Note: the PDK is modified. The flow below ran on ASAP7 with modified .lib files, in which the cells' delays, pin capacitances and power were randomly rescaled. The results are therefore not those of the original ASAP7. The other PDK files (.lef, .gds, wire RC) are unchanged.

[src/rtl/gpu_fetch_pkg.sv]
// Shared fetch-path definitions used by the IF stage and the PC-update unit.
package gpu_fetch_pkg;

  localparam int PC_W    = 32;
  localparam int INSTR_W = 32;
  localparam int PC_STEP = 4;

  // Redirect sources; any of these asserts flush into the fetch stage.
  typedef enum logic [2:0] {
    FLUSH_NONE     = 3'd0,
    FLUSH_TM_START = 3'd1,
    FLUSH_QUAL1    = 3'd2,
    FLUSH_QUAL2    = 3'd3,
    FLUSH_QUAL3    = 3'd4
  } flush_src_e;

  function automatic logic pc_misaligned(input logic [1:0] pc_lsb);
    return (pc_lsb != 2'b00);
  endfunction

endpackage

[src/rtl/if_skid_buffer.sv]
// Skid slot plus output register between instruction memory and decode.
module if_skid_buffer #(
  parameter int DATA = 32,
  parameter int PC_W = 32
) (
  input  logic            clk,
  input  logic            rst,
  input  logic            flush_i,
  input  logic            rd_vld_i,
  input  logic [DATA-1:0] rd_data_i,
  input  logic [PC_W-1:0] rd_pc_i,
  input  logic            stall_i,
  output logic            skid_vld_o,
  output logic            out_vld_o,
  output logic [DATA-1:0] out_data_o,
  output logic [PC_W-1:0] out_pc_o
);
  import gpu_fetch_pkg::*;

  logic            skid_vld_q, skid_vld_d;
  logic [DATA-1:0] skid_data_q, skid_data_d;
  logic [PC_W-1:0] skid_pc_q, skid_pc_d;
  logic            out_vld_q, out_vld_d;
  logic [DATA-1:0] out_data_q, out_data_d;
  logic [PC_W-1:0] out_pc_q, out_pc_d;
  logic            may_load;

  assign may_load = !out_vld_q || !stall_i;

  always_comb begin
    skid_vld_d  = skid_vld_q;
    skid_data_d = skid_data_q;
    skid_pc_d   = skid_pc_q;
    out_vld_d   = out_vld_q;
    out_data_d  = out_data_q;
    out_pc_d    = out_pc_q;
    // Flush drops occupancy only; stale data stays visible behind valid=0.
    if (flush_i) begin
      skid_vld_d = 1'b0;
      out_vld_d  = 1'b0;
    end else if (may_load && skid_vld_q) begin
      out_vld_d  = 1'b1;
      out_data_d = skid_data_q;
      out_pc_d   = skid_pc_q;
      skid_vld_d = rd_vld_i;
      if (rd_vld_i) begin
        skid_data_d = rd_data_i;
        skid_pc_d   = rd_pc_i;
      end
    end else if (may_load && rd_vld_i) begin
      out_vld_d  = 1'b1;
      out_data_d = rd_data_i;
      out_pc_d   = rd_pc_i;
    end else if (rd_vld_i) begin
      skid_vld_d  = 1'b1;
      skid_data_d = rd_data_i;
      skid_pc_d   = rd_pc_i;
    end else if (may_load) begin
      out_vld_d = 1'b0;
    end
  end

  always_ff @(posedge clk) begin
    if (rst) begin
      skid_vld_q  <= 1'b0;
      skid_data_q <= '0;
      skid_pc_q   <= '0;
      out_vld_q   <= 1'b0;
      out_data_q  <= '0;
      out_pc_q    <= '0;
    end else begin
      skid_vld_q  <= skid_vld_d;
      skid_data_q <= skid_data_d;
      skid_pc_q   <= skid_pc_d;
      out_vld_q   <= out_vld_d;
      out_data_q  <= out_data_d;
      out_pc_q    <= out_pc_d;
    end
  end

  assign skid_vld_o = skid_vld_q;
  assign out_vld_o  = out_vld_q;
  assign out_data_o = out_data_q;
  assign out_pc_o   = out_pc_q;

endmodule

[src/rtl/if_fetch_stage.sv]
// Instruction-fetch stage: issues imem reads and hands instructions to decode.
// Optional FETCH_MISALIGN_CHECK_EN adds a sticky misalign_err output.
module if_fetch_stage #(
  parameter int DATA = 32,
  parameter int ADDR = 12,
  parameter int PC_W = 32
) (
  input  logic            clk,
  input  logic            rst,
  input  logic [PC_W-1:0] pc_in,
  input  logic            fetch_en,
  input  logic            flush,
  output logic            issue_ack,
  output logic            imem_rd_en,
  output logic [ADDR-1:0] imem_addr,
  input  logic [DATA-1:0] imem_rdata,
  input  logic            stall_in,
  output logic            valid_1,
  output logic            valid_2,
  output logic            valid_3,
  output logic [DATA-1:0] instr_out,
  output logic [PC_W-1:0] instr_pc_out
`ifdef FETCH_MISALIGN_CHECK_EN
  ,
  output logic            misalign_err
`endif
);
  import gpu_fetch_pkg::*;

  localparam int ALIGN_LSB = $clog2(PC_STEP);

  logic            issue;
  logic            pc_ok;
  logic            valid_1_q, valid_1_d;
  logic [PC_W-1:0] pc_1_q, pc_1_d;

`ifdef FETCH_MISALIGN_CHECK_EN
  logic misalign_q, misalign_d;

  assign pc_ok        = !pc_misaligned(pc_in[1:0]);
  assign misalign_d   = misalign_q || (fetch_en && !pc_ok);
  assign misalign_err = misalign_q;

  always_ff @(posedge clk) begin
    if (rst) misalign_q <= 1'b0;
    else     misalign_q <= misalign_d;
  end
`else
  assign pc_ok = 1'b1;
`endif

  // Blocking on in-flight+held+stall keeps the skid slot from ever overflowing.
  assign issue = !rst && fetch_en && pc_ok && !flush && !valid_2 &&
                 !(valid_1_q && valid_3 && stall_in);

  assign issue_ack  = issue;
  assign imem_rd_en = issue;
  assign imem_addr  = pc_in[ALIGN_LSB +: ADDR];

  assign valid_1_d = issue;
  assign pc_1_d    = issue ? pc_in : pc_1_q;

  always_ff @(posedge clk) begin
    if (rst) begin
      valid_1_q <= 1'b0;
      pc_1_q    <= '0;
    end else begin
      valid_1_q <= valid_1_d;
      pc_1_q    <= pc_1_d;
    end
  end

  assign valid_1 = valid_1_q;

  if_skid_buffer #(
    .DATA (DATA),
    .PC_W (PC_W)
  ) u_skid (
    .clk        (clk),
    .rst        (rst),
    .flush_i    (flush),
    .rd_vld_i   (valid_1_q),
    .rd_data_i  (imem_rdata),
    .rd_pc_i    (pc_1_q),
    .stall_i    (stall_in),
    .skid_vld_o (valid_2),
    .out_vld_o  (valid_3),
    .out_data_o (instr_out),
    .out_pc_o   (instr_pc_out)
  );

endmodule
[config.mk]
export PLATFORM = asap7
export DESIGN_NAME = if_fetch_stage
export DESIGN_NICKNAME = d
export VERILOG_FILES = /design/src/rtl/gpu_fetch_pkg.sv /design/src/rtl/if_skid_buffer.sv /design/src/rtl/if_fetch_stage.sv
export SDC_FILE = /design/constraint.sdc
export NUM_CORES = 1
export LEC_CHECK = 0
export BUFFER_PORTS_ARGS = -buffer_cell BUFx2_ASAP7_75t_R
export CAP_MARGIN = 20
export CORE_MARGIN = 2
export CORE_UTILIZATION = 45
export CORNER = TC
export DETAILED_ROUTE_END_ITERATION = 6
export GPL_TIMING_DRIVEN = 0
export PLACE_DENSITY = 0.66
export SLEW_MARGIN = 20
export SYNTH_ARGS = -nofsm -noshare
export SYNTH_HDL_FRONTEND = slang
export SYNTH_SLANG_ARGS = --single-unit
export TC_NLDM_LIB_FILES = /design/modified/asap7sc7p5t_AO_RVT_TT_nldm_211120.lib /design/modified/asap7sc7p5t_INVBUF_RVT_TT_nldm_220122.lib /design/modified/asap7sc7p5t_OA_RVT_TT_nldm_211120.lib /design/modified/asap7sc7p5t_SIMPLE_RVT_TT_nldm_211120.lib /design/modified/asap7sc7p5t_SEQ_RVT_TT_nldm_220123.lib
[constraint.sdc]
# times in ps, capacitances in fF
create_clock -name clk -period 360 [get_ports clk]
set_input_delay 18 -clock clk [delete_from_list [all_inputs] [get_ports clk]]
set_output_delay 18 -clock clk [all_outputs]
set_load 1 [all_outputs]
[asap7_excerpts/config.mk]
# Excerpt of asap7/config.mk
# The design's config.mk overrides what is set with ?=.
export DONT_USE_CELLS          = *x1p*_ASAP7* *xp*_ASAP7*
export DONT_USE_CELLS          += SDF* ICG*
export MIN_ROUTING_LAYER       ?= M2
export MIN_CLK_ROUTING_LAYER   ?= M4
export MAX_ROUTING_LAYER       ?= M7
[asap7_excerpts/tech.lef]
# Excerpt of asap7/lef/asap7_tech_1x_201209.lef
LAYER M1
  TYPE ROUTING ;
  DIRECTION VERTICAL ;
  PITCH 0.036 ;
  WIDTH 0.018 ;
END M1
LAYER M2
  TYPE ROUTING ;
  DIRECTION HORIZONTAL ;
  WIDTH 0.018 ;
  PITCH 0.045 0.036 ;
END M2
LAYER M3
  TYPE ROUTING ;
  DIRECTION VERTICAL ;
  PITCH 0.036 ;
  WIDTH 0.018 ;
END M3
LAYER M4
  TYPE ROUTING ;
  DIRECTION HORIZONTAL ;
  PITCH 0.048 ;
  WIDTH 0.024 ;
END M4
LAYER M5
  TYPE ROUTING ;
  DIRECTION VERTICAL ;
  PITCH 0.048 ;
  WIDTH 0.024 ;
END M5
LAYER M6
  TYPE ROUTING ;
  DIRECTION HORIZONTAL ;
  PITCH 0.064 ;
  WIDTH 0.032 ;
END M6
LAYER M7
  TYPE ROUTING ;
  DIRECTION VERTICAL ;
  PITCH 0.064 ;
  WIDTH 0.032 ;
  TYPE ROUTING ;
  DIRECTION VERTICAL ;
END M7
# Excerpt of asap7/lef/asap7sc7p5t_28_R_1x_220121a.lef
SITE asap7sc7p5t
  CLASS CORE ;
  SIZE 0.054 BY 0.270 ;
END asap7sc7p5t
[asap7_excerpts/setRC.tcl]
# Excerpt of asap7/setRC.tcl
# kohm/um and fF/um, for estimates until the routed wires are extracted.
set_layer_rc -layer M2 -resistance 4.62311E-02 -capacitance 1.84542E-01
set_layer_rc -layer M3 -resistance 3.63251E-02 -capacitance 1.53955E-01
set_layer_rc -layer M4 -resistance 2.03083E-02 -capacitance 1.89434E-01
set_layer_rc -layer M5 -resistance 1.93005E-02 -capacitance 1.71593E-01
set_layer_rc -layer M6 -resistance 1.18619E-02 -capacitance 1.76146E-01
set_layer_rc -layer M7 -resistance 1.25311E-02 -capacitance 1.47030E-01
set_wire_rc -signal -resistance 3.23151E-02 -capacitance 1.73323E-01
set_wire_rc -clock -resistance 5.13971E-02 -capacitance 1.44549E-01
[asap7_excerpts/modified/cells.lib]
/* modified .lib: these are not the original PDK's values */
/* Excerpt of the modified library that the flow read. Cells: for some kinds of gate, the type with
   the most total area after synthesis (run 1). It also covers part of the worst setup path after
   synthesis (run 1). Delay tables are given for some arcs of that path, cut to the rows and columns
   near its slews and loads. Further tables are examples, with their first few index points only.
   All files have the units and conditions of the first. Everything else is left out. */
/* /design/modified/asap7sc7p5t_AO_RVT_TT_nldm_211120.lib (modified) */
library (asap7sc7p5t_AO_RVT_TT_nldm_211120) {
  delay_model : table_lookup;
  capacitive_load_unit (1,ff);
  leakage_power_unit : "1pW";
  time_unit : "1ps";
  voltage_unit : "1V";
  nom_voltage : 0.7;
  lu_table_template (delay_template_7x7_x1) {
    variable_1 : input_net_transition;
    variable_2 : total_output_net_capacitance;
  }
  power_lut_template (power_template_7x7_x1) {
    variable_1 : input_transition_time;
    variable_2 : total_output_net_capacitance;
  }
  cell (AO221x1_ASAP7_75t_R) {
    area : 0.1458;
    leakage_power () {
      value : 128.838;
    }
    pin (Y) {
      direction : output;
      function : "(A1 * A2) + (B1 * B2) + (C)";
      timing () {
        related_pin : "A1";
        timing_sense : positive_unate;
        timing_type : combinational;
        cell_rise (delay_template_7x7_x1) {
          index_1 ("5, 10");
          index_2 ("0.72, 1.44, 2.88");
          values ( \
            "24.2627, 27.8686, 34.0509", \
            "25.628, 29.2306, 35.4125" \
          );
        }
      }
      internal_power () {
        related_pin : "C";
        when : "(!A1 * !A2 * !B1 * !B2)";
        rise_power (power_template_7x7_x1) {
          index_1 ("5, 10");
          index_2 ("0.72, 1.44, 2.88");
          values ( \
            "0.136654, 0.142148, 0.147307", \
            "0.13337, 0.138629, 0.144151" \
          );
        }
      }
    }
    pin (A1) {
      direction : input;
      capacitance : 0.580449;
      rise_capacitance : 0.571853;
      fall_capacitance : 0.580449;
    }
    pin (A2) {
      direction : input;
      capacitance : 0.538255;
      rise_capacitance : 0.535532;
      fall_capacitance : 0.538255;
    }
    pin (B1) {
      direction : input;
      capacitance : 0.636938;
      rise_capacitance : 0.636703;
      fall_capacitance : 0.636938;
    }
    pin (B2) {
      direction : input;
      capacitance : 0.596493;
      rise_capacitance : 0.596493;
      fall_capacitance : 0.589668;
    }
    pin (C) {
      direction : input;
      capacitance : 0.592439;
      rise_capacitance : 0.58456;
      fall_capacitance : 0.592439;
    }
  }
}
/* /design/modified/asap7sc7p5t_INVBUF_RVT_TT_nldm_220122.lib (modified) */
library (asap7sc7p5t_INVBUF_RVT_TT_nldm_211120) {
  lu_table_template (delay_template_7x7_x1) {
    variable_1 : input_net_transition;
    variable_2 : total_output_net_capacitance;
  }
  cell (BUFx2_ASAP7_75t_R) {
    area : 0.0729;
    leakage_power () {
      value : 126.876;
    }
    pin (Y) {
      direction : output;
      function : "A";
    }
    pin (A) {
      direction : input;
      capacitance : 0.544965;
      rise_capacitance : 0.544965;
      fall_capacitance : 0.544915;
    }
  }
  cell (BUFx3_ASAP7_75t_R) {
    area : 0.08748;
    pin (Y) {
      direction : output;
      function : "A";
      timing () {
        related_pin : "A";
        timing_sense : positive_unate;
        timing_type : combinational;
        cell_rise (delay_template_7x7_x1) {
          index_1 ("10, 20, 40, 80");
          index_2 ("1.44, 2.88, 5.76");
          values ( \
            "12.6599, 14.4323, 17.5541", \
            "15.0955, 16.8502, 19.9511", \
            "18.9641, 20.7711, 23.9238", \
            "24.1856, 26.091, 29.273" \
          );
        }
      }
    }
    pin (A) {
      direction : input;
      capacitance : 0.642182;
      rise_capacitance : 0.642182;
      fall_capacitance : 0.642157;
    }
  }
  cell (INVx1_ASAP7_75t_R) {
    area : 0.04374;
    leakage_power () {
      value : 83.3888;
    }
    pin (Y) {
      direction : output;
      function : "!A";
      timing () {
        related_pin : "A";
        timing_sense : negative_unate;
        timing_type : combinational;
        cell_rise (delay_template_7x7_x1) {
          index_1 ("5, 10");
          index_2 ("0.72, 1.44, 2.88");
          values ( \
            "8.84115, 12.5968, 19.9366", \
            "11.1352, 14.8684, 22.1605" \
          );
        }
      }
    }
    pin (A) {
      direction : input;
      capacitance : 0.725316;
      rise_capacitance : 0.725316;
      fall_capacitance : 0.724987;
    }
  }
}
/* /design/modified/asap7sc7p5t_OA_RVT_TT_nldm_211120.lib (modified) */
library (asap7sc7p5t_OA_RVT_TT_nldm_211120) {
  lu_table_template (delay_template_7x7_x1) {
    variable_1 : input_net_transition;
    variable_2 : total_output_net_capacitance;
  }
  power_lut_template (power_template_7x7_x1) {
    variable_1 : input_transition_time;
    variable_2 : total_output_net_capacitance;
  }
  cell (OA211x2_ASAP7_75t_R) {
    area : 0.11664;
    leakage_power () {
      value : 221.824;
    }
    pin (Y) {
      direction : output;
      function : "(A1 * B * C) + (A2 * B * C)";
      timing () {
        related_pin : "A2";
        timing_sense : positive_unate;
        timing_type : combinational;
        cell_rise (delay_template_7x7_x1) {
          index_1 ("10, 20");
          index_2 ("1.44, 2.88, 5.76");
          values ( \
            "31.2546, 36.0544, 44.0554", \
            "34.7891, 39.625, 47.6174" \
          );
        }
      }
      internal_power () {
        related_pin : "C";
        when : "(!A1 * A2 * B)";
        rise_power (power_template_7x7_x1) {
          index_1 ("5, 10, 20");
          index_2 ("1.44, 2.88");
          values ( \
            "0.257256, 0.265706", \
            "0.254561, 0.263202", \
            "0.252642, 0.26062" \
          );
        }
      }
    }
    pin (A1) {
      direction : input;
      capacitance : 0.502735;
      rise_capacitance : 0.497617;
      fall_capacitance : 0.502735;
    }
    pin (A2) {
      direction : input;
      capacitance : 0.532415;
      rise_capacitance : 0.532151;
      fall_capacitance : 0.532415;
    }
    pin (B) {
      direction : input;
      capacitance : 0.405626;
      rise_capacitance : 0.405626;
      fall_capacitance : 0.399175;
    }
    pin (C) {
      direction : input;
      capacitance : 0.416588;
      rise_capacitance : 0.416588;
      fall_capacitance : 0.407732;
    }
  }
}
/* /design/modified/asap7sc7p5t_SIMPLE_RVT_TT_nldm_211120.lib (modified) */
library (asap7sc7p5t_SIMPLE_RVT_TT_nldm_211120) {
  lu_table_template (delay_template_7x7_x1) {
    variable_1 : input_net_transition;
    variable_2 : total_output_net_capacitance;
  }
  cell (AND3x1_ASAP7_75t_R) {
    area : 0.08748;
    leakage_power () {
      value : 159.201;
    }
    pin (Y) {
      direction : output;
      function : "(A * B * C)";
      timing () {
        related_pin : "A";
        timing_sense : positive_unate;
        timing_type : combinational;
        cell_rise (delay_template_7x7_x1) {
          index_1 ("5, 10");
          index_2 ("0.72, 1.44");
          values ( \
            "19.9319, 23.3739", \
            "21.1111, 24.5961" \
          );
        }
      }
    }
    pin (A) {
      direction : input;
      capacitance : 0.684116;
      rise_capacitance : 0.683358;
      fall_capacitance : 0.684116;
    }
    pin (B) {
      direction : input;
      capacitance : 0.641497;
      rise_capacitance : 0.641497;
      fall_capacitance : 0.627677;
    }
    pin (C) {
      direction : input;
      capacitance : 0.640656;
      rise_capacitance : 0.640656;
      fall_capacitance : 0.625561;
    }
  }
  cell (NAND2x1_ASAP7_75t_R) {
    area : 0.08748;
    leakage_power () {
      value : 92.1479;
    }
    pin (Y) {
      direction : output;
      function : "(!A) + (!B)";
      timing () {
        related_pin : "B";
        timing_sense : negative_unate;
        timing_type : combinational;
        cell_rise (delay_template_7x7_x1) {
          index_1 ("10, 20, 40, 80");
          index_2 ("2.88, 5.76");
          values ( \
            "15.2338, 24.4738", \
            "18.1212, 27.3203", \
            "23.909, 33.453", \
            "32.5488, 44.706" \
          );
        }
      }
    }
    pin (A) {
      direction : input;
      capacitance : 0.990183;
      rise_capacitance : 0.990183;
      fall_capacitance : 0.953971;
    }
    pin (B) {
      direction : input;
      capacitance : 0.990331;
      rise_capacitance : 0.988843;
      fall_capacitance : 0.990331;
    }
  }
  cell (NOR2x1_ASAP7_75t_R) {
    area : 0.08748;
    leakage_power () {
      value : 87.8072;
    }
    pin (Y) {
      direction : output;
      function : "(!A * !B)";
      timing () {
        related_pin : "A";
        timing_sense : negative_unate;
        timing_type : combinational;
        cell_rise (delay_template_7x7_x1) {
          index_1 ("5, 10, 20");
          index_2 ("0.72, 1.44, 2.88");
          values ( \
            "8.64141, 11.2537, 16.3999", \
            "10.0414, 12.6743, 17.8473", \
            "12.2642, 15.1939, 20.3946" \
          );
        }
      }
    }
    pin (A) {
      direction : input;
      capacitance : 0.941278;
      rise_capacitance : 0.905918;
      fall_capacitance : 0.941278;
    }
    pin (B) {
      direction : input;
      capacitance : 0.956149;
      rise_capacitance : 0.956149;
      fall_capacitance : 0.953827;
    }
  }
  cell (OR3x1_ASAP7_75t_R) {
    area : 0.08748;
    leakage_power () {
      value : 87.92;
    }
    pin (Y) {
      direction : output;
      function : "(A) + (B) + (C)";
    }
    pin (A) {
      direction : input;
      capacitance : 0.621084;
      rise_capacitance : 0.621084;
      fall_capacitance : 0.618883;
    }
    pin (B) {
      direction : input;
      capacitance : 0.580715;
      rise_capacitance : 0.56883;
      fall_capacitance : 0.580715;
    }
    pin (C) {
      direction : input;
      capacitance : 0.581015;
      rise_capacitance : 0.568022;
      fall_capacitance : 0.581015;
    }
  }
  cell (OR3x2_ASAP7_75t_R) {
    area : 0.10206;
    pin (Y) {
      direction : output;
      function : "(A) + (B) + (C)";
      timing () {
        related_pin : "A";
        timing_sense : positive_unate;
        timing_type : combinational;
        cell_fall (delay_template_7x7_x1) {
          index_1 ("40, 80, 160");
          index_2 ("1.44, 2.88, 5.76");
          values ( \
            "53.945, 59.1828, 67.5825", \
            "66.6807, 72.055, 80.6887", \
            "85.0536, 90.7256, 99.5959" \
          );
        }
      }
    }
    pin (A) {
      direction : input;
      capacitance : 0.621033;
      rise_capacitance : 0.621033;
      fall_capacitance : 0.620253;
    }
    pin (B) {
      direction : input;
      capacitance : 0.578668;
      rise_capacitance : 0.566728;
      fall_capacitance : 0.578668;
    }
    pin (C) {
      direction : input;
      capacitance : 0.609494;
      rise_capacitance : 0.59734;
      fall_capacitance : 0.609494;
    }
  }
}
/* /design/modified/asap7sc7p5t_SEQ_RVT_TT_nldm_220123.lib (modified) */
library (asap7sc7p5t_SEQ_RVT_TT_nldm_220123) {
  lu_table_template (delay_template_7x7) {
    variable_1 : input_net_transition;
    variable_2 : total_output_net_capacitance;
  }
  power_lut_template (passive_power_template_7x1) {
    variable_1 : input_transition_time;
  }
  cell (DFFHQNx1_ASAP7_75t_R) {
    area : 0.2916;
    leakage_power () {
      value : 335.416;
    }
    pin (QN) {
      direction : output;
      function : "IQN";
      timing () {
        related_pin : "CLK";
        timing_sense : non_unate;
        timing_type : rising_edge;
        cell_fall (delay_template_7x7) {
          index_1 ("5, 10, 20");
          index_2 ("2.88, 5.76");
          values ( \
            "81.344, 98.4923", \
            "83.7427, 100.892", \
            "88.2569, 105.41" \
          );
        }
      }
    }
    pin (CLK) {
      direction : input;
      capacitance : 0.555441;
      rise_capacitance : 0.555126;
      fall_capacitance : 0.555441;
      internal_power () {
        when : "(!D * !QN)";
        fall_power (passive_power_template_7x1) {
          index_1 ("5, 10, 20");
          values ( \
            "0.579575, 0.576109, 0.570151" \
          );
        }
      }
    }
    pin (D) {
      direction : input;
      capacitance : 0.653822;
      rise_capacitance : 0.653822;
      fall_capacitance : 0.650176;
    }
    ff (IQN,IQNN) {
      clocked_on : "CLK";
      next_state : "!D";
    }
  }
}
The following results are with the modified .lib, not the original.
# After elaboration in Yosys (flattened, before gate mapping)
# Index checks and enable logic that the tools add are counted.
# totals
ff_bits	163
out_inout_bits	81
# classes
n_eq_ne	2
n_mux	17
n_bitwise	1
reduce_logical	23
# op_table
operator	n
$mux W32	10
$logic_and A1 B1 Y1	8
$reduce_and A2 Y1	4
$mux W1	7
$logic_not A1 Y1	6
$reduce_bool A2 Y1	2
$ne A3 B1 Y1 const B	1
$reduce_bool A3 Y1	1
$ne A2 B1 Y1 const B	1
$reduce_or A2 Y1	1
$logic_or A1 B1 Y1	1
$not A1 Y1	1

# Logic depth before layout (Yosys ltp)
# Gate-level depths: netlist (run 1).
# depth
ltp_word	6
mapped_depth	7
ltp_nobuf	4

# By module
# A second synthesis (run 1) with hierarchy kept.
# hier_totals
cells_unflattened	879
area_unflattened_um2	108.417
# by_module_without_submodules
mod	instances	cells_per_inst	area_each_um2	seq_area_each_um2
if_skid_buffer	1	718	88.282	37.908
if_fetch_stage	1	161	20.135	9.623

# Worst setup path after synthesis (run 1)
# OpenSTA, ideal clock, no wires.
# synth_path
path_kind	flip-flop to flip-flop
start	register valid_1_q (netlist: valid_1)
end	register pc_1_q[18]
arrival_ps	237.5
required_ps	331.8
path_slack_ps	94.2
path_stages_with_launch	5
path_buffers	1
period_less_slack_ps	265.8
cell_sequence	DFFHQNx1 OR3x2 NAND2x1 BUFx3 OA211x2
# synth_between
elab_chain_len	4
# synth_rtl
item	line	source
from (decl)	if_fetch_stage.sv:34	logic valid_1_q, valid_1_d;
from (signal assigned)	if_fetch_stage.sv:68	valid_1_q <= valid_1_d;
$logic_and A1 B1 Y1 (2 in a row)	if_fetch_stage.sv:54	!(valid_1_q && valid_3 && stall_in);
$logic_not A1 Y1	if_fetch_stage.sv:54	
$logic_and A1 B1 Y1	if_fetch_stage.sv:53	assign issue = !rst && fetch_en && pc_ok && !flush && !valid_2 &&
to (signal assigned)	if_fetch_stage.sv:69	pc_1_q <= pc_1_d;
to (decl)	if_fetch_stage.sv:35	logic [PC_W-1:0] pc_1_q, pc_1_d;
# Every way passes these cells.
# A chain may end at the register's enable or synchronous reset.

# Worst setup path in the final report (run 1)
# layout_path
start	register u_skid.out_vld_q (netlist: u_skid.out_vld_o)
end	output issue_ack
# layout_between
elab_chain_len	4
# layout_rtl
item	line	source
from (decl)	if_skid_buffer.sv:23	logic out_vld_q, out_vld_d;
from (signal assigned)	if_skid_buffer.sv:75	out_vld_q <= out_vld_d;
$logic_and A1 B1 Y1 (2 in a row)	if_fetch_stage.sv:54	
$logic_not A1 Y1	if_fetch_stage.sv:54	
$logic_and A1 B1 Y1	if_fetch_stage.sv:53	
to (decl)	if_fetch_stage.sv:13	output logic issue_ack,
# Every way passes these cells.

# Cells and area after synthesis (run 1), for the excerpt's cell types
# synth_cells_by_type
lib_cell	n	total_area_um2
DFFHQNx1	163	47.531
AO221x1	65	9.477
OA211x2	64	7.465
INVx1	165	7.217
NAND2x1	64	5.599
BUFx2	75	5.468
OR3x1	32	2.799
BUFx3	11	0.962
NOR2x1	3	0.262
AND3x1	2	0.175
OR3x2	1	0.102
other types (9)	170	20.266
total	815	107.323

# Cell delays on the worst setup path before layout (run 1)
# OpenSTA, ideal clock, no wires.
# synth_path_start
path_kind	flip-flop to flip-flop
launch_clock_arrival_ps	0.0
# synth_arcs
lib_cell	arc	edge_in_out	input_slew_ps	output_load_fF	cell_delay_ps	out_arrival_ps
DFFHQNx1	CLK->QN	rise->fall	0.0	4.41	88.1	88.1
OR3x2	A->Y	fall->fall	61.6	4.32	70.4	158.4
NAND2x1	B->Y	fall->rise	32.1	4.06	25.5	183.9
BUFx3	A->Y	rise->rise	35.5	5.71	23.0	206.9
OA211x2	A2->Y	rise->rise	15.8	0.65	30.7	237.5
# synth_path_end
arrival_ps	237.5
required_ps	331.8
path_slack_ps	94.2

The following results are with the modified .lib, not the original.
==> reports/results.env, run 1 <==
DETAILROUTE.WIRELENGTH.M3_UM=1140
FINISH.UTILIZATION_PCT=57.3
CP_SLOWEST_CELL='DFFHQNx1'
TIMING.CRITICAL_PATH.CELLS='OR3x2 -> NAND2x1 -> BUFx3 -> INVx1 -> BUFx2 -> BUFx2'
CRITICAL-PATH-TOP-DELAY-FAMILY='simple AND/OR/NAND/NOR gates'
TIMING.CRITICAL_PATH.SLOWEST_CELL_DELAY_PS=87
YOSYS.AREA_SHARE.XOR_XNOR_PCT=0
CRITICAL_PATH.STARTPOINT='u_skid.out_vld_o'
CRIT_REG_REG_STARTPOINT='valid_1'
DRCVIOLATIONCOUNT=0
TIMING.RR.END='u_skid.skid_data_q[12]'
AVGROUTEDWIREPERCELL_UM=2.09
GLOBAL_ROUTE.USAGE.TOTAL_PCT=7.93
SYNTH-COMPOUND-AREA-SHARE_PCT=34.1
POST-DP-HPWL_UM=1840
YOSYS.AREA_SHARE.ADDER_PCT=0
CPMOSTUSEDCELL='BUFx2'
CTS-BUFFERS-INSERTED=17
TRITONCTS_NUM_SINKS=163
SEQ_AREA_FRAC_SYNTH_PCT=44.3
HOLDCRITPATHCLASS='in -> reg'
START_UTIL_PCT=46.1
POWER.DENSITY_mW_PER_MM2=8220
GRT_START_MAX_NET_PINS=17
FINAL.MIN_CLOCK_PERIOD_PS=343
DIE_X_UM=19.4
SYNTHDISTINCTLIBCELLS=20
TIMING.CRITICAL_PATH.FANOUT_MAX=10
M2WIRELENGTH_UM=1060
ROUTED.TOP_LAYER='M5'
DIODES=0
CP_NUM_CELLS=6
VIAS=8125
PLACEMENTROWS=56
FINAL-SETUP-VIOL-COUNT=0
TIMING_WORST_SETUP_PATH_TYPE='reg -> out'
RSZ_0062_RAISED_AFTER_GLOBAL_ROUTING='no'
DIE_AREA_UM2=378
CLOCK_PATH_BUFFERS=2
CRIT_PATH_END_KIND='primary output'
POSTROUTEWIRELENGTH_UM=2530
WORSTMARGINPINSLEW_PS=75.9
ROUTE.ANTENNA.REMAINING_NETS=0
CLOCK.FMAX_MHz=2920
FINAL_MIN_PERIOD_OVER_CLOCK_PERIOD_PCT=95.2
MAXSLEWVIOLCOUNT=0
GLOBALROUTE.TOTALOVERFLOW=0
POSTSYNTHREGISTERBITS=163
POST_SYNTHESIS_SIMPLE_GATE_AREA_FRACTION_PCT=8.56
NNETSFINAL=1154
REGISTER_TO_REGISTER_PATH_SETUP_SLACK_PS=74
SYNTH_WARNINGS=1
DR.FIRST_ITER.DRC_COUNT=251
CRITPATHREQUIREDTIME_PS=342
FINALWEIGHTEDCONGESTION=0.551
HTREE_DEPTH=4
FINALSETUPTNS_PS=0
FLOORPLAN.IO_PINS=150
MAPPEDNETLISTAREA_UM2=107
GRT_PASS1_VIAS=7568
CLK_ROOT_BUFFER_CELL='BUFx4'
M4_LENGTH_UM=246
CRITPATHBUFINV=4
CLK_TRANSITION_REPORTED_PATHS_PS=14
FINCLKSKEW_PS=4.48
TIMING.CRITICAL_PATH.ARRIVAL_PS=325
P_LEAK_uW=0.151
SYN-NUM-NETS=884
SYNTH_COMB_AREA_LEADER='compound AO/OA/AOI/OAI gates'
NUMBER_OF_DETAILED_ROUTE_ITERATIONS_IN_THE_FIRST_PASS=4
PORT_BUFFERS=148
AREA_GROWTH_PCT=24.3
TRITONCTS_CLOCK_TREE='built'
DRV.MAX_CAP_VIOLATION_COUNT=0
R2R.WORST_PATH.CELLS=6
MAX-VDD-IR-DROP_mV=2.88
CRITICAL_PATH.STARTPOINT_TYPE='flip-flop'
FINAL_HOLD_VIOL_COUNT=0
SYN_AVG_CELL_AREA_UM2=0.132
CRIT_PATH_END='issue_ack'
POST_SYNTH_INST_COUNT=815
INSERTION_DELAY_PS=61
RUN_STATUS='complete, no violations'
CORE_REGION_AREA_UM2=233
DIE_SPAN_Y_UM=19.4
MAX_SLEW_MARGIN_PCT=76.3
ROUTE.DETAILED.VIAS_PER_INST=6.73
GLOBAL_ROUTE_WIRE_LENGTH_BEFORE_REPAIR_UM=3960
FINAL_LAYOUT_SIZE_SUFFIX_GT1_SHARE_PCT=43.2
==> per-layer routing <==
metal	vias up	GRT usage (%)
M2	4294	19.0
M5	0	2.19
M7	-	0
M6	0	0
M3	455	14.7
M4	81	2.87
M1	3295	-
==> flip-flops by register name, summed over array words and instances, names as in the netlist <==
name and flops:
pc_1_q 32, u_skid.out_data_o 32, u_skid.out_pc_o 32, u_skid.out_vld_o 1
u_skid.skid_data_q 32, u_skid.skid_pc_q 32, u_skid.skid_vld_o 1, valid_1 1
==> how the worst min path moves through the flow <==
stage                   startpoint               endpoint  slack, ps  cells past startpoint
floorplan                    flush       u_skid.out_vld_o         10                      1
global placement             flush       u_skid.out_vld_o         29                      2
detailed placement           flush       u_skid.out_vld_o         29                      2
CTS                            rst    u_skid.out_pc_o[28]          5                      4
global route         imem_rdata[3]   u_skid.out_data_o[3]          4                      5
finish              imem_rdata[31]  u_skid.out_data_o[31]          7                      5
==> per-stage QoR <==
stage | total power (uW) | worst slack (ps) | std cells | hold WS [ps] | instance area [um^2]
floorplan | 642 | 94.2 | 815 | 10.1 | 107
global placement | 670 | 60.0 | 1075 | 28.8 | 121
detailed placement | 670 | 60.8 | 1075 | 29.0 | 121
CTS | 1100 | 16.4 | 1208 | 5.06 | 133
global route | 1120 | 2.74 | 1208 | 3.59 | 133
finish | 1100 | 17.2 | 1208 | 7.49 | 133
==> power breakdown <==
group          switching [uW]  internal [uW]
Clock                     226            197
Sequential               6.95            559
Combinational            53.0           53.6
==> cells in the mapped netlist <==
| library cell | instances | share of area [%] |
|---|---|---|
| AND3x1 | 2 | 0.16 |
| AO21x1 | 32 | 2.6 |
| AO221x1 | 65 | 8.8 |
| AOI211x1 | 33 | 5.4 |
| AOI21x1 | 63 | 6.8 |
| BUFx2 | 75 | 5.1 |
| BUFx3 | 11 | 0.90 |
| BUFx6f | 2 | 0.27 |
| DFFHQNx1 | 163 | 44 |
| INVx1 | 165 | 6.7 |
| INVx2 | 2 | 0.11 |
| NAND2x1 | 64 | 5.2 |
| NAND3x1 | 1 | 0.15 |
| NOR2x1 | 3 | 0.24 |
| OA211x2 | 64 | 7.0 |
| OA21x2 | 35 | 3.3 |
| OAI21x1 | 1 | 0.11 |
| OR2x2 | 1 | 0.082 |
| OR3x1 | 32 | 2.6 |
| OR3x2 | 1 | 0.095 |
==> area by class of cell <==
| type | instances | area [um^2] |
|---|---|---|
| Inverter | 167 | 7.33 |
| Multi-Input combinational cell | 397 | 45.7 |
| Clock inverter | 9 | 0.714 |
| Fill cell | 1277 | 99.3 |
| Clock buffer | 21 | 3.79 |
| Buffer | 88 | 6.72 |
| Tap cell | 112 | 3.27 |
| Timing Repair Buffer | 251 | 18.3 |
| Sequential cell | 163 | 47.5 |
==> cell usage in the layout (no fill, tap or decap), drive strengths merged <==
cell type | synthesis | routed
AOI211 | 33 | 33
AOI21 | 63 | 63
OA21 | 35 | 35
INV | 167 | 176
DFFHQN | 163 | 163
AO21 | 32 | 32
NAND3 | 1 | 1
BUF | 88 | 360
OR3 | 33 | 33
OAI21 | 1 | 1
AO221 | 65 | 65
AND3 | 2 | 2
NOR2 | 3 | 3
NAND2 | 64 | 64
OA211 | 64 | 64
OR2 | 1 | 1
==> cells by family after synthesis <==
logic type | after synthesis
flops | 163
compound gates | 293
simple gates | 104
buf+inv | 255
==> worst reg2reg max path, delay by kind of cell (launching register included) <==
family          cells  stage delay (ps)
simple gates        2               74
buf+inv             3               70
compound gates      1               42
flops               1               89
==> what timing repair did <==
action                     in CTS  in global routing
resized for setup               1                  0
hold endpoints to repair       69                  0
hold buffers                  102                  0
setup buffers                   1                  0
setup endpoints to repair       1                  0
No activity file was read; power rests on OpenSTA's default activity.
==> inputs of run 2 (changes only) <==
SYNTH_HIERARCHICAL = 1   (was default)
SYNTH_MINIMUM_KEEP_SIZE = 0   (was default)
The following results are with the modified .lib, not the original.
==> reports/results.env, run 2 <==
RUN_STATUS='complete, no violations'
START_UTIL_PCT=46.4  # +0.31 points
TRITONCTS_NUM_SINKS=163  # unchanged
PLACEDCELLCOUNT=1140  # +6.0%
CPMOSTUSEDCELL='BUFx2'
AVGROUTEDWIREPERCELL_UM=2.01  # -4.0%
SYNTHDOMINANTCELLAREASHARE_PCT=43.8  # -0.45 points
DESIGN_POWER_TOTAL_uW=1100  # +0.28%
CRIT_PATH_END_KIND='primary output'
SYN_AVG_CELL_AREA_UM2=0.123  # -6.3%
DRV.MAX_CAP_VIOLATION_COUNT=0  # unchanged
FINAL_HOLD_VIOL_COUNT=0  # unchanged
ASYNC_FLOP_SHARE_PCT=0  # unchanged
MOSTFREQUENTLAYOUTCELLS='BUFx2, INVx1, DFFHQNx1'
DIE_SPAN_Y_UM=19.5  # +0.40%
FINAL_CELL_COUNT_NO_FILL=1214  # +0.50%
TIMING_WORST_SETUP_PATH_TYPE='reg -> out'
DRCVIOLATIONCOUNT=0  # unchanged
CORE_REGION_AREA_UM2=234  # +0.35%
DR.FIRST_ITER.DRC_COUNT=309  # +23%
CRITPATHREQUIREDTIME_PS=342  # about the same
NUM-FILL-CELLS=1323  # +3.6%
SYNTHDISTINCTLIBCELLS=23  # +15%
PORT_BUFFERS=149  # +0.68%
MAX_SLEW_MARGIN_PCT=74.2  # -2.1 points
POSTSYNTHREGISTERBITS=163  # unchanged
GRT_START_MAX_NET_PINS=17  # unchanged
TIMING.CRITICAL_PATH.FANOUT_MAX=11  # +1
MOSTFREQUENTLAYOUTCELL='BUFx2'
SEQUENTIAL_CELL_AREA_UM2=47.5  # unchanged
CTS-BUFFERS-INSERTED=17  # unchanged
FINCLKSKEW_PS=5.31  # +0.831 ps
FINALSETUPTNS_PS=0  # unchanged
POSTROUTEWIRELENGTH_UM=2440  # -3.6%
POWER.DENSITY_mW_PER_MM2=8400  # +2.3%
SYN-NUM-NETS=948  # +7.2%
DIODES=0  # unchanged
FIN_HOLD_WS_PS=2.10  # -5.39 ps
AREA_GROWTH_PCT=20.7
FLOORPLAN.IO_PINS=150  # unchanged
NNETSFINAL=1158  # +0.35%
HOLDCRITPATHCLASS='in -> reg'
ROUTE.DETAILED.VIAS_PER_INST=6.54  # -2.7%
MAPPEDNETLISTAREA_UM2=108  # +1.0%
RSZ_0062_RAISED_AFTER_GLOBAL_ROUTING='no'
POST-DP-HPWL_UM=1810  # -1.5%
YS_DOMINANT_REG_CELL='DFFHQNx1'
P_LEAK_uW=0.154  # +2.1%
TIMING.CRITICAL_PATH.CELLS='INVx3 -> AND3x1 -> NOR2x1 -> BUFx3 -> BUFx2 -> BUFx2'
POST_SYNTHESIS_CELL_TYPE_WITH_THE_LARGEST_COMBINED_AREA='DFFHQNx1'
FINALWEIGHTEDCONGESTION=0.549  # -0.29%
ROUTE.ANTENNA.REMAINING_NETS=0  # unchanged
DIE_AREA_UM2=381  # +0.80%
NUMBER_OF_DETAILED_ROUTE_ITERATIONS_IN_THE_FIRST_PASS=5  # +1
YS_TOP_CELLS_BY_AREA='DFFHQNx1, OA211x2, INVx1, AO221x1, OR3x1'
GRT_PASS1_VIAS=7181  # -5.1%
SYNTH_WARNINGS=33  # +32
TRITONCTS_CLOCK_TREE='built'
GLOBAL_ROUTE_WIRE_LENGTH_BEFORE_REPAIR_UM=3750  # -5.2%
DIE_X_UM=19.5  # +0.40%
GLOBAL_ROUTE.USAGE.TOTAL_PCT=7.52  # -0.41 points
PLACEMENTROWS=56  # unchanged
FINAL_MIN_PERIOD_OVER_CLOCK_PERIOD_PCT=93.7  # -1.6 points
GLOBALROUTE.TOTALOVERFLOW=0  # unchanged
CLOCK_PATH_BUFFERS=2  # unchanged
TIMING.CRITICAL_PATH.ARRIVAL_PS=319  # -6 ps
MAX-VDD-IR-DROP_mV=3.36  # +17%
WORSTMARGINPINSLEW_PS=82.7  # +6.79 ps
FINAL_LAYOUT_SIZE_SUFFIX_GT1_SHARE_PCT=37.7  # -5.4 points
POST_SYNTH_INST_COUNT=879  # +7.9%
MULTI_INPUT_COMB_AREA_UM2=43.6  # -4.7%
FINAL.MIN_CLOCK_PERIOD_PS=337  # -5.60 ps
VIAS=7941  # -2.3%
NETLIST_TOP_CELLS_COUNT='INVx1, DFFHQNx1, OA211x2'
SEQ_AREA_FRAC_SYNTH_PCT=43.8  # -0.45 points
TIMING.CRITICAL_PATH.SLOWEST_CELL_DELAY_PS=79  # -8 ps
INSERTION_DELAY_PS=63  # +2 ps
HTREE_DEPTH=4  # unchanged
CLK_TRANSITION_REPORTED_PATHS_PS=13  # about the same
CP_SLOWEST_CELL='DFFHQNx1'
CLOCK.FMAX_MHz=2970  # +1.7%
FINAL-SETUP-VIOL-COUNT=0  # unchanged
CLK_ROOT_BUFFER_CELL='BUFx4'
YOSYS.CELL_COUNT.TOP_TYPE='INVx1'
MAXSLEWVIOLCOUNT=0  # unchanged
CRITICAL_PATH.STARTPOINT_TYPE='flip-flop'
[run 2: cell count changes in the layout (fill, tap and decap cells not counted), moves of 3 or more]
cell	previous run	this run
OA21x2	35	1
BUFx4	4	1
AOI211x1	33	0
BUFx2	325	257
INVx1	165	227
BUFx6f	2	10
OA211x2	64	96
AO21x1	32	1
OR3x1	32	95
[run 2: metrics by stage]
stage | cell area, um^2 | setup slack [ps] | utilization (%)
floorplan | 108 | 44.3 | -
CTS | 131 | 8.04 | 56.0
global route | 131 | 7.36 | 56.0
finish | 131 | 22.8 | 56.0
detailed placement | 123 | 11.9 | 52.5
global placement | 123 | 13.5 | 52.5
[run 2: worst paths after layout]
| path | slack [ps] | to | startpoint | cells after the start |
|---|---|---|---|---|
| max reg2reg | 48 | u_skid/skid_data_q[22] | valid_1 | 7 |
| min reg2reg | 87 | u_skid/out_data_o[9] | u_skid/out_data_o[9] | 3 |
| max | 23 | issue_ack | u_skid/out_vld_o | 6 |
| min | 2 | u_skid/skid_vld_o | flush | 5 |
[run 2: repair_timing]
item                                    CTS  global route
hold buffers                             39             0
endpoints found under the setup margin    2             1
setup buffers                             1             2
endpoints found under the hold margin    35             0
gates resized for setup                   1             0
pin swaps                                 1             0
[run 2: logic make-up (layout without fill, tap and decap cells)]
group,count (synthesis),after routing,synth area share [%]
compound gates,229,229,26.3
simple gates,169,169,13.7
buf+inv,317,540,16.0
flops,163,163,43.8
fa+ha+maj,1,1,0.121
[run 2: power breakdown]
group,switching (uW),total [uW],internal (uW)
Clock,248,444,196
Sequential,2.76,560,558
Combinational,51.3,94.4,43.0
[run 2: worst max-delay path, delay by kind of cell (launching register included)]
family	cells	cell delay [ps]
AND/OR/NAND/NOR	2	89
buffers and inverters	4	87
flip-flops	1	79
[run 2: layout make-up]
| type | count | share of cell area, % |
|---|---|---|
| buffer | 86 | 5.43 |
| inverter | 231 | 7.80 |
| tap | 112 | 2.50 |
| timing repair buffer | 191 | 10.7 |
| clock buffer | 18 | 2.66 |
| multi-input combinational | 399 | 33.3 |
| sequential | 163 | 36.3 |
| clock inverter | 14 | 1.29 |
[run 2: routing by layer]
metal	wire length (um)	part of all wire, %	up-vias	global-route usage, %
M1	-	-	3306	-
M2	982	40	4097	17.1
M3	1130	46	437	14.5
M4	219	9.0	99	2.52
M5	108	4.4	2	2.61
M6	0	0	0	0
M7	0	0	-	0
==> inputs of run 3 (changes only) <==
--- a/config.mk
+++ b/config.mk
@@ -14,4 +14,5 @@
 export GPL_TIMING_DRIVEN = 0
 export PLACE_DENSITY = 0.66
+export REMOVE_ABC_BUFFERS = 1
 export SLEW_MARGIN = 20
 export SYNTH_ARGS = -nofsm -noshare
==> constraint.sdc (replaced) <==
# times in ps, capacitances in fF
create_clock -name clk -period 360 [get_ports clk]
set_input_delay 36 -clock clk [delete_from_list [all_inputs] [get_ports clk]]
set_output_delay 36 -clock clk [all_outputs]
set_load 1 [all_outputs]
The following results are with the modified .lib, not the original.
==> reports/results.env, run 3 (synthesis results as in run 2) <==
INSERTION_DELAY_PS=62  # about the same
DIODES=0  # unchanged
FINAL_LAYOUT_SIZE_SUFFIX_GT1_SHARE_PCT=33.1  # -4.6 points
BUSIEST_LAYER='M2'
MOSTFREQUENTLAYOUTCELLS='INVx1, DFFHQNx1, BUFx2'
AVGROUTEDWIREPERCELL_UM=2.20  # +9.5%
REGISTER_TO_REGISTER_PATH_SETUP_SLACK_PS=16  # -32 ps
TIMING.CRITICAL_PATH.ARRIVAL_PS=313  # -6 ps
DETAILEDPLACE.WORSTSLACK_PS=-181  # -193 ps
CLK_TRANSITION_REPORTED_PATHS_PS=13  # about the same
FINALSETUPTNS_PS=0  # unchanged
ROUTE.DETAILED.VIAS_PER_INST=7.02  # +7.3%
CTS-BUFFERS-INSERTED=17  # unchanged
CLOCK_PATH_BUFFERS=2  # unchanged
VIAS=7911  # -0.38%
DRCVIOLATIONCOUNT=0  # unchanged
ROUTE.ANTENNA.REMAINING_NETS=0  # unchanged
TRITONCTS_CLOCK_TREE='built'
CORE_REGION_AREA_UM2=234  # unchanged
MOSTFREQUENTLAYOUTCELL='INVx1'
FLOORPLAN.IO_PINS=150  # unchanged
CLK_ROOT_BUFFER_CELL='BUFx4'
PLACEMENTROWS=56  # unchanged
FINCLKSKEW_PS=4.36  # -0.949 ps
DESIGN_POWER_TOTAL_uW=1090  # -0.41%
CRITICAL_PATH.STARTPOINT_TYPE='flip-flop'
DRV.MAX_CAP_VIOLATION_COUNT=0  # unchanged
FINAL.MIN_CLOCK_PERIOD_PS=349  # +12.2 ps
HOLDCRITPATHCLASS='in -> reg'
NNETSFINAL=1072  # -7.4%
DR.FIRST_ITER.DRC_COUNT=342  # +11%
PORT_BUFFERS=149  # unchanged
MAX-VDD-IR-DROP_mV=3.19  # -5.0%
FIN_HOLD_WS_PS=2.97  # +0.873 ps
TIMING_WORST_SETUP_PATH_TYPE='reg -> out'
SEQUENTIAL_CELL_AREA_UM2=47.6  # about the same
FIN_WS_PS=10.6  # -12.2 ps
GLOBAL_ROUTE_WIRE_LENGTH_BEFORE_REPAIR_UM=3780  # +0.88%
NUMBER_OF_DETAILED_ROUTE_ITERATIONS_IN_THE_FIRST_PASS=4  # -1
DIE_AREA_UM2=381  # unchanged
POWER.DENSITY_mW_PER_MM2=8550  # +1.7%
GLOBAL_ROUTE.USAGE.M4_PCT=4.05  # +1.5 points
TRITONCTS_NUM_SINKS=163  # unchanged
AREA_GROWTH_PCT=18.1
MAXSLEWVIOLCOUNT=0  # unchanged
POST-DP-HPWL_UM=1660  # -8.1%
MAX_SLEW_MARGIN_PCT=64.6  # -9.6 points
GLOBALROUTE.TOTALOVERFLOW=0  # unchanged
FINISH.UTILIZATION_PCT=54.9  # -1.2 points
CRIT_PATH_END_KIND='primary output'
FINAL_HOLD_VIOL_COUNT=0  # unchanged
TIMING.CRITICAL_PATH.FANOUT_MAX=25  # +14
WORSTMARGINPINSLEW_PS=113  # +30.7 ps
P_LEAK_uW=0.157  # +2.1%
GRT_PASS1_VIAS=7018  # -2.3%
CLOCK.FMAX_MHz=2860  # -3.5%
GLOBAL_ROUTE.USAGE.M3_PCT=13.3  # -1.2 points
FINAL-SETUP-VIOL-COUNT=0  # unchanged
GLOBAL_ROUTE.USAGE.M2_PCT=18.4  # +1.3 points
START_UTIL_PCT=46.4  # unchanged
FINAL_MIN_PERIOD_OVER_CLOCK_PERIOD_PCT=97.0  # +3.4 points
DIE_SPAN_Y_UM=19.5  # unchanged
DIE_X_UM=19.5  # unchanged
RSZ_0062_RAISED_AFTER_GLOBAL_ROUTING='no'
CRITPATHREQUIREDTIME_PS=324  # -18 ps
RUN_STATUS='complete, no violations'
HTREE_DEPTH=4  # unchanged
POSTROUTEWIRELENGTH_UM=2480  # +1.6%
NUM-FILL-CELLS=1236  # -6.6%
MULTI_INPUT_COMB_AREA_UM2=44.2  # +1.4%
GLOBAL_ROUTE.USAGE.TOTAL_PCT=7.66  # +0.13 points
FINALWEIGHTEDCONGESTION=0.519  # -5.6%
GRT_START_MAX_NET_PINS=39  # +22
run 3: area by class of cell:
class,count,share of cell area [%]
sequential,163,37.1
inverter,231,8.01
multi-input combinational,401,34.5
clock buffer,21,2.98
clock inverter,10,0.729
timing repair buffer,189,14.1
tap,112,2.55
run 3: routing by layer:
layer	up-vias	routed length [um]
M1	3137	-
M2	4205	1050
M3	488	1030
M4	81	312
M5	0	83
M6	0	0
M7	-	0
run 3: worst paths after layout:
path                          end                 start  cells after the start
max                    imem_rd_en     u_skid/skid_vld_o                      5
min          u_skid/out_data_o[4]                   rst                      2
max reg2reg  u_skid/out_data_o[0]     u_skid/skid_vld_o                      6
min reg2reg  u_skid/out_data_o[9]  u_skid/out_data_o[9]                      3
run 3: worst max-delay path: stages, from the launching register on:
cell      delay, ps
DFFHQNx3         94
BUFx16f          24
INVx4            14
OR4x2            63
NOR2x2           28
BUFx2            22
run 3: power by group:
| group | internal (uW) | switching, uW | total [uW] |
|---|---|---|---|
| sequential | 558 | 2.83 | 561 |
| combinational | 39.9 | 49.6 | 89.6 |
| clock | 203 | 241 | 444 |
| total | 801 | 293 | 1090 |
run 3: what timing repair did:
item | in CTS | in global routing
setup endpoints to repair | 140 | 40
endpoints found under the hold margin | 2 | 0
cloned | 2 | 0
pin swaps | 1 | 1
hold buffers | 3 | 0
setup buffers | 4 | 5
resized for setup | 6 | 2
run 3: per-stage QoR:
| stage | cell area, um^2 | instances |
|---|---|---|
| detailed placement | 122 | 1082 |
| CTS | 127 | 1122 |
| global route | 128 | 1127 |
| finish | 128 | 1127 |
| floorplan | 101 | 793 |
| global placement | 115 | 1054 |
